### config.mk
export PLATFORM = asap7
export DESIGN_NAME = pipelined_adder_flat
export DESIGN_NICKNAME = d
export VERILOG_FILES = /design/src/rtl/pipelined_adder_if.sv /design/src/rtl/pipelined_adder.sv /design/src/flat_wrapper.sv
export SDC_FILE = /design/constraint.sdc
export NUM_CORES = 1
export LEC_CHECK = 0
export BUFFER_PORTS_ARGS = -buffer_cell BUFx4_ASAP7_75t_R
export CORE_MARGIN = 1.2
export CORE_UTILIZATION = 55
export CORNER = WC
export CTS_CLUSTER_SIZE = 40
export DETAILED_ROUTE_END_ITERATION = 12
export GPL_ROUTABILITY_DRIVEN = 0
export MAX_ROUTING_LAYER = M5
export PLACE_DENSITY = 0.87
export SYNTH_ARGS = -nofsm -noshare
export SYNTH_HDL_FRONTEND = slang
export SYNTH_SLANG_ARGS = --single-unit
### constraint.sdc
# times in ps, capacitances in fF
create_clock -name clk -period 870 [get_ports clk]
set_input_delay 87 -clock clk [delete_from_list [all_inputs] [get_ports clk]]
set_output_delay 87 -clock clk [all_outputs]
set_load 3 [all_outputs]
### src/rtl/pipelined_adder_if.sv
// Operand/result handshake bundle for pipelined_adder.
// The master drives operands and out_ready; the slave (the adder) drives results and in_ready.
interface pipelined_adder_if #(
  parameter int WIDTH = 32
);
  logic             in_valid;
  logic             in_ready;
  logic [WIDTH-1:0] in_a;
  logic [WIDTH-1:0] in_b;
  logic             in_sub;
  logic             out_valid;
  logic             out_ready;
  logic [WIDTH-1:0] out_sum;
  logic             out_carry;
  logic             out_ovf;
  logic             out_zero;

  modport master (
    output in_valid, in_a, in_b, in_sub, out_ready,
    input  in_ready, out_valid, out_sum, out_carry, out_ovf, out_zero
  );

  modport slave (
    input  in_valid, in_a, in_b, in_sub, out_ready,
    output in_ready, out_valid, out_sum, out_carry, out_ovf, out_zero
  );
endinterface

### src/rtl/pipelined_adder.sv
// Add/subtract split into STAGES equal carry chunks, one chunk per pipeline stage,
// with a single global advance enable so the whole pipe shifts or holds together.
module pipelined_adder #(
  parameter int WIDTH  = 32,
  parameter int STAGES = 2
) (
  input logic              clk,
  input logic              rst_n,
  pipelined_adder_if.slave bus
);
  localparam int CHUNK = WIDTH / STAGES;

  logic             st_vld [STAGES];
  logic [WIDTH-1:0] st_a   [STAGES];
  logic [WIDTH-1:0] st_b   [STAGES];
  logic [WIDTH-1:0] st_sum [STAGES];
  logic             st_c   [STAGES];
  logic             st_ovf;

  logic             nx_vld [STAGES];
  logic [WIDTH-1:0] nx_a   [STAGES];
  logic [WIDTH-1:0] nx_b   [STAGES];
  logic [WIDTH-1:0] nx_sum [STAGES];
  logic             nx_c   [STAGES];
  logic             nx_ovf;

  logic             src_vld;
  logic [WIDTH-1:0] src_a;
  logic [WIDTH-1:0] src_b;
  logic [WIDTH-1:0] src_sum;
  logic             src_cin;
  logic [CHUNK:0]   chunk_add;
  logic             adv;

  assign adv          = !st_vld[STAGES-1] || bus.out_ready;
  assign bus.in_ready = adv;

  // B is stored already inverted for subtract, so later stages need no knowledge of in_sub.
  always_comb begin
    nx_vld    = '{default: 1'b0};
    nx_a      = '{default: '0};
    nx_b      = '{default: '0};
    nx_sum    = '{default: '0};
    nx_c      = '{default: 1'b0};
    nx_ovf    = 1'b0;
    src_vld   = 1'b0;
    src_a     = '0;
    src_b     = '0;
    src_sum   = '0;
    src_cin   = 1'b0;
    chunk_add = '0;
    for (int unsigned s = 0; s < STAGES; s++) begin
      if (s == 0) begin
        src_vld = bus.in_valid;
        src_a   = bus.in_a;
        src_b   = bus.in_sub ? ~bus.in_b : bus.in_b;
        src_sum = '0;
        src_cin = bus.in_sub;
      end else begin
        src_vld = st_vld[s-1];
        src_a   = st_a[s-1];
        src_b   = st_b[s-1];
        src_sum = st_sum[s-1];
        src_cin = st_c[s-1];
      end
      chunk_add = {1'b0, src_a[s*CHUNK +: CHUNK]} + {1'b0, src_b[s*CHUNK +: CHUNK]}
                + {{CHUNK{1'b0}}, src_cin};
      nx_vld[s] = src_vld;
      nx_a[s]   = src_a;
      nx_b[s]   = src_b;
      nx_sum[s] = src_sum;
      nx_sum[s][s*CHUNK +: CHUNK] = chunk_add[CHUNK-1:0];
      nx_c[s]   = chunk_add[CHUNK];
      if (s == STAGES - 1) begin
        // Carry into the MSB recovered from the MSB sum bit: s = a ^ b ^ cin.
        nx_ovf = (src_a[WIDTH-1] ^ src_b[WIDTH-1] ^ chunk_add[CHUNK-1]) ^ chunk_add[CHUNK];
      end
    end
  end

  always_ff @(posedge clk or negedge rst_n) begin
    if (!rst_n) begin
      st_vld <= '{default: 1'b0};
      st_a   <= '{default: '0};
      st_b   <= '{default: '0};
      st_sum <= '{default: '0};
      st_c   <= '{default: 1'b0};
      st_ovf <= 1'b0;
    end else if (adv) begin
      st_vld <= nx_vld;
      st_a   <= nx_a;
      st_b   <= nx_b;
      st_sum <= nx_sum;
      st_c   <= nx_c;
      st_ovf <= nx_ovf;
    end
  end

  assign bus.out_valid = st_vld[STAGES-1];
  assign bus.out_sum   = st_sum[STAGES-1];
  assign bus.out_carry = st_c[STAGES-1];
  assign bus.out_ovf   = st_ovf;
  assign bus.out_zero  = st_vld[STAGES-1] && (st_sum[STAGES-1] == '0);
endmodule

### src/flat_wrapper.sv
// flat-port wrapper written by rule: the top's interface ports become plain ports
module pipelined_adder_flat 
#(
  parameter int WIDTH  = 32,
  parameter int STAGES = 2
)
  (clk, rst_n, bus_in_valid, bus_in_a, bus_in_b, bus_in_sub, bus_out_ready, bus_in_ready, bus_out_valid, bus_out_sum, bus_out_carry, bus_out_ovf, bus_out_zero);
  pipelined_adder_if #(.WIDTH(WIDTH)) bus_i ();
  input logic clk;
  input logic rst_n;
  input wire logic [$bits(bus_i.in_valid)-1:0] bus_in_valid;
  input wire logic [$bits(bus_i.in_a)-1:0] bus_in_a;
  input wire logic [$bits(bus_i.in_b)-1:0] bus_in_b;
  input wire logic [$bits(bus_i.in_sub)-1:0] bus_in_sub;
  input wire logic [$bits(bus_i.out_ready)-1:0] bus_out_ready;
  output wire logic [$bits(bus_i.in_ready)-1:0] bus_in_ready;
  output wire logic [$bits(bus_i.out_valid)-1:0] bus_out_valid;
  output wire logic [$bits(bus_i.out_sum)-1:0] bus_out_sum;
  output wire logic [$bits(bus_i.out_carry)-1:0] bus_out_carry;
  output wire logic [$bits(bus_i.out_ovf)-1:0] bus_out_ovf;
  output wire logic [$bits(bus_i.out_zero)-1:0] bus_out_zero;
  assign bus_i.in_valid = bus_in_valid;
  assign bus_i.in_a = bus_in_a;
  assign bus_i.in_b = bus_in_b;
  assign bus_i.in_sub = bus_in_sub;
  assign bus_i.out_ready = bus_out_ready;
  assign bus_in_ready = bus_i.in_ready;
  assign bus_out_valid = bus_i.out_valid;
  assign bus_out_sum = bus_i.out_sum;
  assign bus_out_carry = bus_i.out_carry;
  assign bus_out_ovf = bus_i.out_ovf;
  assign bus_out_zero = bus_i.out_zero;
  pipelined_adder #(.WIDTH(WIDTH), .STAGES(STAGES)) u_core (.clk(clk), .rst_n(rst_n), .bus(bus_i));
endmodule
### Word level (Yosys, flattened, before mapping)

Cells that the tools add are included.

* register bits after elaboration: 117
* logic and storage cells: 22
* output and inout bits: 37
* input port bits: 69

* $add $sub $neg: 4
* bitwise operators: 4
* multiplexer cells: 1
* reductions and logical operators: 4

Operators with widths (count)
* adder 16 x 16 -> 17 bit: 2
* adder 17 x 1 -> 17 bit: 2
* logical NOT 32 bit: 1
* two-way mux 32 bit: 1
* NOT 32 bit: 1
* XOR 1 bit: 3
* logical AND 1 bit: 1
* logical NOT 1 bit: 1
* logical OR 1 bit: 1

### Depth between registers and ports, before layout

* word-level depth: 4
* mapped depth: 14
* mapped depth without buffers: 11

### Least setup slack after synthesis

OpenSTA, ideal clock, no wires.

* path type: input to register
* start: input port bus_in_sub
* end: register u_core.st_sum (netlist bit u_core.src_sum[12])
* slack: 94.4 ps
* path buffers: 6
* required time: 832.1 ps
* stages: 14
* data arrival time: 737.7 ps
* setup time: 37.9 ps
* path through: BUFx12f > BUFx2 > BUFx2 > BUFx2 > BUFx2 > XOR2x2 > FAx1 > AND2x2 > MAJx2 > OR3x1 > AO221x1 > BUFx6f > OR4x1 > NAND3x1

* cells in the longest elaborated chain, start to end: 3

Ends and longest elaborated chain
* start: declaration: line flat_wrapper.sv:14 `input wire logic [$bits(bus_i.in_sub)-1:0] bus_in_sub;`
* two-way mux 32 bit: line pipelined_adder.sv:56 `src_b = bus.in_sub ? ~bus.in_b : bus.in_b;`
* adder 16 x 16 -> 17 bit: line pipelined_adder.sv:66 `chunk_add = {1'b0, src_a[s*CHUNK +: CHUNK]} + {1'b0, src_b[s*CHUNK +: CHUNK]}`
* adder 17 x 1 -> 17 bit (*): line pipelined_adder.sv:67 `+ {{CHUNK{1'b0}}, src_cin};`
* end signal: assignment: line pipelined_adder.sv:93 `st_sum <= nx_sum;`
* end: declaration: line pipelined_adder.sv:16 `logic [WIDTH-1:0] st_sum [STAGES];`

Every way passes the cells marked *; elsewhere a longest branch is shown, timed or not.
A chain may end at the register's enable or synchronous reset.

### Final worst setup path

* start: register u_core.st_sum (netlist bit u_core.bus.out_sum[14])
* end: output port bus_out_zero

* cells in the longest elaborated chain, start to end: 2

Ends and longest elaborated chain
* logical NOT 32 bit: line pipelined_adder.sv:103 `assign bus.out_zero = st_vld[STAGES-1] && (st_sum[STAGES-1] == '0);`
* logical AND 1 bit: line pipelined_adder.sv:103
* end: declaration: line flat_wrapper.sv:21 `output wire logic [$bits(bus_i.out_zero)-1:0] bus_out_zero;`

No other way between the ends.

==> impl_metrics.xml <==
<?xml version="1.0" encoding="UTF-8"?>
<metrics>
  <group name="outcome">
    <metric name="run_status" unit="">completed</metric>
  </group>
  <group name="placed_design">
    <metric name="port_buffers" unit="">105</metric>
    <metric name="dp.final_hpwl" unit="um">1430</metric>
    <metric name="place_worst_setup_slack" unit="ps">225</metric>
  </group>
  <group name="timing">
    <metric name="worst_clock_skew" unit="ps">7.61</metric>
    <metric name="finalMaxSlewViolations" unit="">0</metric>
    <metric name="period_needed" unit="ps">620</metric>
    <metric name="post-route-worst-setup-slack" unit="ps">250</metric>
    <metric name="worst_pin_slew" unit="ps">236</metric>
    <metric name="grt_setup_unrepaired" unit="">no</metric>
    <metric name="final.period_utilization" unit="">0.713</metric>
    <metric name="fin_tns_setup" unit="ps">0</metric>
    <metric name="hold-worst-slack" unit="ps">13.7</metric>
    <metric name="finalHoldViolations" unit="">0</metric>
    <metric name="setup_viol" unit="">0</metric>
    <metric name="slew-limit-headroom" unit="">0.262</metric>
    <metric name="fmaxAchievable" unit="GHz">1.61</metric>
  </group>
  <group name="global_route">
    <metric name="grt.overflow.total" unit="">0</metric>
    <metric name="grt_max_degree" unit="">76</metric>
    <metric name="grt_pass1_wl" unit="um">2930</metric>
    <metric name="global_route_usage_over_all_layers" unit="">0.118</metric>
    <metric name="number_of_global_route_vias_before_repair" unit="">6159</metric>
  </group>
  <group name="layout">
    <metric name="layout_cell_share_with_drive_strength_beyond_1" unit="">0.406</metric>
    <metric name="layout.core_utilization" unit="">0.660</metric>
    <metric name="antennaDiodeCount" unit="">0</metric>
    <metric name="areaGrowthSynthToFinish" unit="%">16.5</metric>
    <metric name="multi_input_comb_area" unit="sq um">58.7</metric>
    <metric name="layout.cells.most_common" unit="">BUFx4_ASAP7_75t_R</metric>
    <metric name="final-seq-area" unit="sq um">32.2</metric>
    <metric name="num-fill-cells" unit="">863</metric>
    <metric name="final_cell_mix" unit="">BUFx4_ASAP7_75t_R, DFFASRHQNx1_ASAP7_75t_R, TIEHIx1_ASAP7_75t_R</metric>
    <metric name="finish.net_count" unit="">939</metric>
  </group>
  <group name="worst_setup_path">
    <metric name="timing.critical_path.max_delay_family" unit="">simple AND/OR/NAND/NOR gates</metric>
    <metric name="crit_path_end_kind" unit="">output pin</metric>
    <metric name="timing.critical_path.fanout_max" unit="">3</metric>
    <metric name="path_common_cell" unit="">AND4x1_ASAP7_75t_R</metric>
    <metric name="regToRegStartpoint" unit="">u_core.src_a[16]</metric>
    <metric name="start_kind" unit="">register</metric>
    <metric name="critical_path_buf_inv_count" unit="">1</metric>
    <metric name="worst_path_largest_cell_delay" unit="ps">105</metric>
    <metric name="path_depth" unit="">6</metric>
    <metric name="critical_path.reg2reg.endpoint" unit="">u_core.bus.out_sum[26]</metric>
    <metric name="setup.worst_path.start" unit="">u_core.bus.out_sum[14]</metric>
    <metric name="crit_path_cell_trace" unit="">AND4x1, AND5x1, AND4x1, AND4x1, AND4x1, BUFx4</metric>
    <metric name="setup.worst_path.class" unit="">reg2out</metric>
    <metric name="worst-endpoint-arrival" unit="ps">533</metric>
    <metric name="reg2reg_depth" unit="">11</metric>
    <metric name="cp_data_required_time" unit="ps">783</metric>
    <metric name="worst_path_slowest_cell" unit="">DFFASRHQNx1_ASAP7_75t_R</metric>
    <metric name="reg2reg_setup_slack" unit="ps">300</metric>
    <metric name="worstSetupEndpoint" unit="">bus_out_zero</metric>
  </group>
  <group name="logic_synthesis">
    <metric name="post_synth_inst_count" unit="">698</metric>
    <metric name="yosys_most_used_dff" unit="">DFFASRHQNx1_ASAP7_75t_R</metric>
    <metric name="synthesis.yosys.warnings" unit="">1</metric>
    <metric name="synth.cell_area" unit="sq um">97.0</metric>
    <metric name="share_of_flip_flops_with_an_asynchronous_set_or_reset" unit="">1.00</metric>
    <metric name="syn_area_cell" unit="sq um">0.139</metric>
    <metric name="postSynthRegisterBits" unit="">85</metric>
    <metric name="synth.distinct_cells" unit="">42</metric>
    <metric name="synth.yosys.seq_area_share" unit="">0.332</metric>
  </group>
  <group name="floorplanning">
    <metric name="vertical_die_dimension" unit="um">15.7</metric>
    <metric name="fp-row-count" unit="">48</metric>
    <metric name="die_w" unit="um">15.7</metric>
    <metric name="core_outline_area" unit="sq um">171</metric>
    <metric name="initial_utilization" unit="">0.566</metric>
    <metric name="dieArea" unit="sq um">246</metric>
    <metric name="ios" unit="">106</metric>
  </group>
  <group name="clock_tree">
    <metric name="htreeDepth" unit="">3</metric>
    <metric name="cts_hold_buffers" unit="">0</metric>
    <metric name="cts.sinks" unit="">85</metric>
    <metric name="postCtsSetupBuffers" unit="">0</metric>
    <metric name="cts_root_buffer" unit="">BUFx4_ASAP7_75t_R</metric>
    <metric name="ctsResizeCount" unit="">0</metric>
    <metric name="cts_buffer_count" unit="">9</metric>
    <metric name="worst_setup_hold_path_clk_slew" unit="ps">40</metric>
    <metric name="clkLatencyLatePin" unit="ps">96</metric>
    <metric name="cts_tree" unit="">built</metric>
    <metric name="clock_path_buffers" unit="">2</metric>
  </group>
  <group name="flow_run">
    <metric name="max_cap_viol_count" unit="">0</metric>
  </group>
  <group name="routing">
    <metric name="drt_first_iter_violations" unit="">221</metric>
    <metric name="routed-wl-m4" unit="um">175</metric>
    <metric name="first_pass_iters" unit="">4</metric>
    <metric name="wl_per_cell" unit="um">1.86</metric>
    <metric name="drt-vias-per-instance" unit="">6.96</metric>
    <metric name="detail_route.wirelength.m2" unit="um">689</metric>
    <metric name="route.m3.wl" unit="um">870</metric>
    <metric name="drcViolationCount" unit="">0</metric>
    <metric name="route.vias.total" unit="">6735</metric>
    <metric name="wl" unit="um">1800</metric>
    <metric name="ant_nets" unit="">0</metric>
  </group>
  <group name="power">
    <metric name="p_switching" unit="mW">0.146</metric>
    <metric name="power.clock.fraction" unit="">0.131</metric>
    <metric name="fin_total_pwr" unit="mW">0.395</metric>
    <metric name="comb_power_share" unit="">0.513</metric>
    <metric name="power.static_leakage" unit="nW">1050</metric>
    <metric name="share_seq_of_total_power" unit="">0.355</metric>
    <metric name="power.density" unit="nW/um^2">3490</metric>
    <metric name="internal_power" unit="mW">0.249</metric>
    <metric name="irDropWorstVdd" unit="mV">1.13</metric>
    <metric name="netSwitchingFraction" unit="">0.368</metric>
  </group>
  <group name="worst_hold_path">
    <metric name="hold_path_class" unit="">in2async</metric>
  </group>
</metrics>
-- state kept, by name, summed over array words and instances (netlist names) --
register and flops:
u_core.src_vld 1, u_core.src_b 16, u_core.bus.out_ovf 1, u_core.bus.out_sum 32, u_core.src_a 16, u_core.bus.out_valid 1
u_core.src_cin 1, u_core.bus.out_carry 1, u_core.src_sum 16
-- worst min-delay path by stage --
| stage | from | endpoint | slack (ps) | depth (start not counted) |
|---|---|---|---|---|
| finish | rst_n | u_core.bus.out_sum[26] | 14 | 1 |
| global route | rst_n | u_core.bus.out_sum[26] | 15 | 1 |
| CTS | rst_n | u_core.bus.out_sum[26] | 21 | 1 |
| detailed placement | u_core.src_vld | u_core.bus.out_valid | 85 | 1 |
| global placement | u_core.src_vld | u_core.bus.out_valid | 85 | 1 |
| floorplan | rst_n | u_core.bus.out_carry | 59 | 0 |
-- synth_stat cells (5+ instances only) --
cell type                number  area share
AOI21x1_ASAP7_75t_R           9       0.011
NOR2x1_ASAP7_75t_R           43       0.039
DFFASRHQNx1_ASAP7_75t_R      85        0.33
NAND2x1_ASAP7_75t_R          54       0.049
XNOR2x2_ASAP7_75t_R          43       0.071
OAI21x1_ASAP7_75t_R           5      0.0060
AO221x1_ASAP7_75t_R          17       0.026
OA211x2_ASAP7_75t_R          10       0.012
AO21x1_ASAP7_75t_R           81       0.073
AND2x2_ASAP7_75t_R           40       0.036
AND3x1_ASAP7_75t_R           12       0.011
NAND3x1_ASAP7_75t_R          11       0.018
AO31x2_ASAP7_75t_R            5       0.012
MAJx2_ASAP7_75t_R            19       0.026
AOI22x1_ASAP7_75t_R           5      0.0075
AND4x1_ASAP7_75t_R           11       0.012
XOR2x2_ASAP7_75t_R           43       0.071
INVx1_ASAP7_75t_R            64       0.029
OR3x1_ASAP7_75t_R            15       0.014
OR2x2_ASAP7_75t_R            12       0.011
OA21x2_ASAP7_75t_R           43       0.045
BUFx2_ASAP7_75t_R            27       0.020
-- per-layer routing --
metal / vias to the layer above / track usage / share of wire
M1: 2616 / - / -
M2: 3659 / 0.224 / 0.38
M3: 397 / 0.175 / 0.48
M4: 63 / 0.0174 / 0.097
M5: 0 / 0.0258 / 0.034
M6: 0 / - / 0
M7: - / - / 0
-- area by class of cell --
type	instances	area share
Clock inverter	6	0.00516
Inverter	65	0.0264
Sequential cell	85	0.285
Timing Repair Buffer	109	0.0981
Tap cell	96	0.0248
Multi-Input combinational cell	512	0.519
Tie cell	85	0.0329
Clock buffer	10	0.00877
-- metrics by stage --
step / std cells / cell area [sq um]
after global routing: 968 / 113
after CTS: 968 / 113
after detailed placement: 952 / 112
after floorplan: 782 / 101
final: 968 / 113
after global placement: 952 / 112
-- kinds of logic (layout without fill, tap and decap cells) --
| logic type | Yosys count | after routing | share of synthesized area |
|---|---|---|---|
| other | 1 | 85 | 0.000451 |
| XOR/XNOR | 88 | 88 | 0.146 |
| flip-flops | 85 | 85 | 0.332 |
| adder cells (fa/ha/maj) | 22 | 22 | 0.0320 |
| AO/OA/AOI/OAI | 196 | 196 | 0.229 |
| AND/OR/NAND/NOR | 206 | 206 | 0.198 |
| buffers and inverters | 100 | 190 | 0.0627 |
-- power groups by stage --
stage / Combinational [mW] / Sequential (mW) / Clock [mW]
2_1_floorplan: 0.157 / 0.139 / 0
3_3_place_gp: 0.201 / 0.142 / 0
3_5_place_dp: 0.203 / 0.143 / 0
4_1_cts: 0.204 / 0.141 / 0.0523
5_1_grt: 0.212 / 0.142 / 0.0553
6_report: 0.203 / 0.140 / 0.0518
Power figures use the tool's default switching activity.
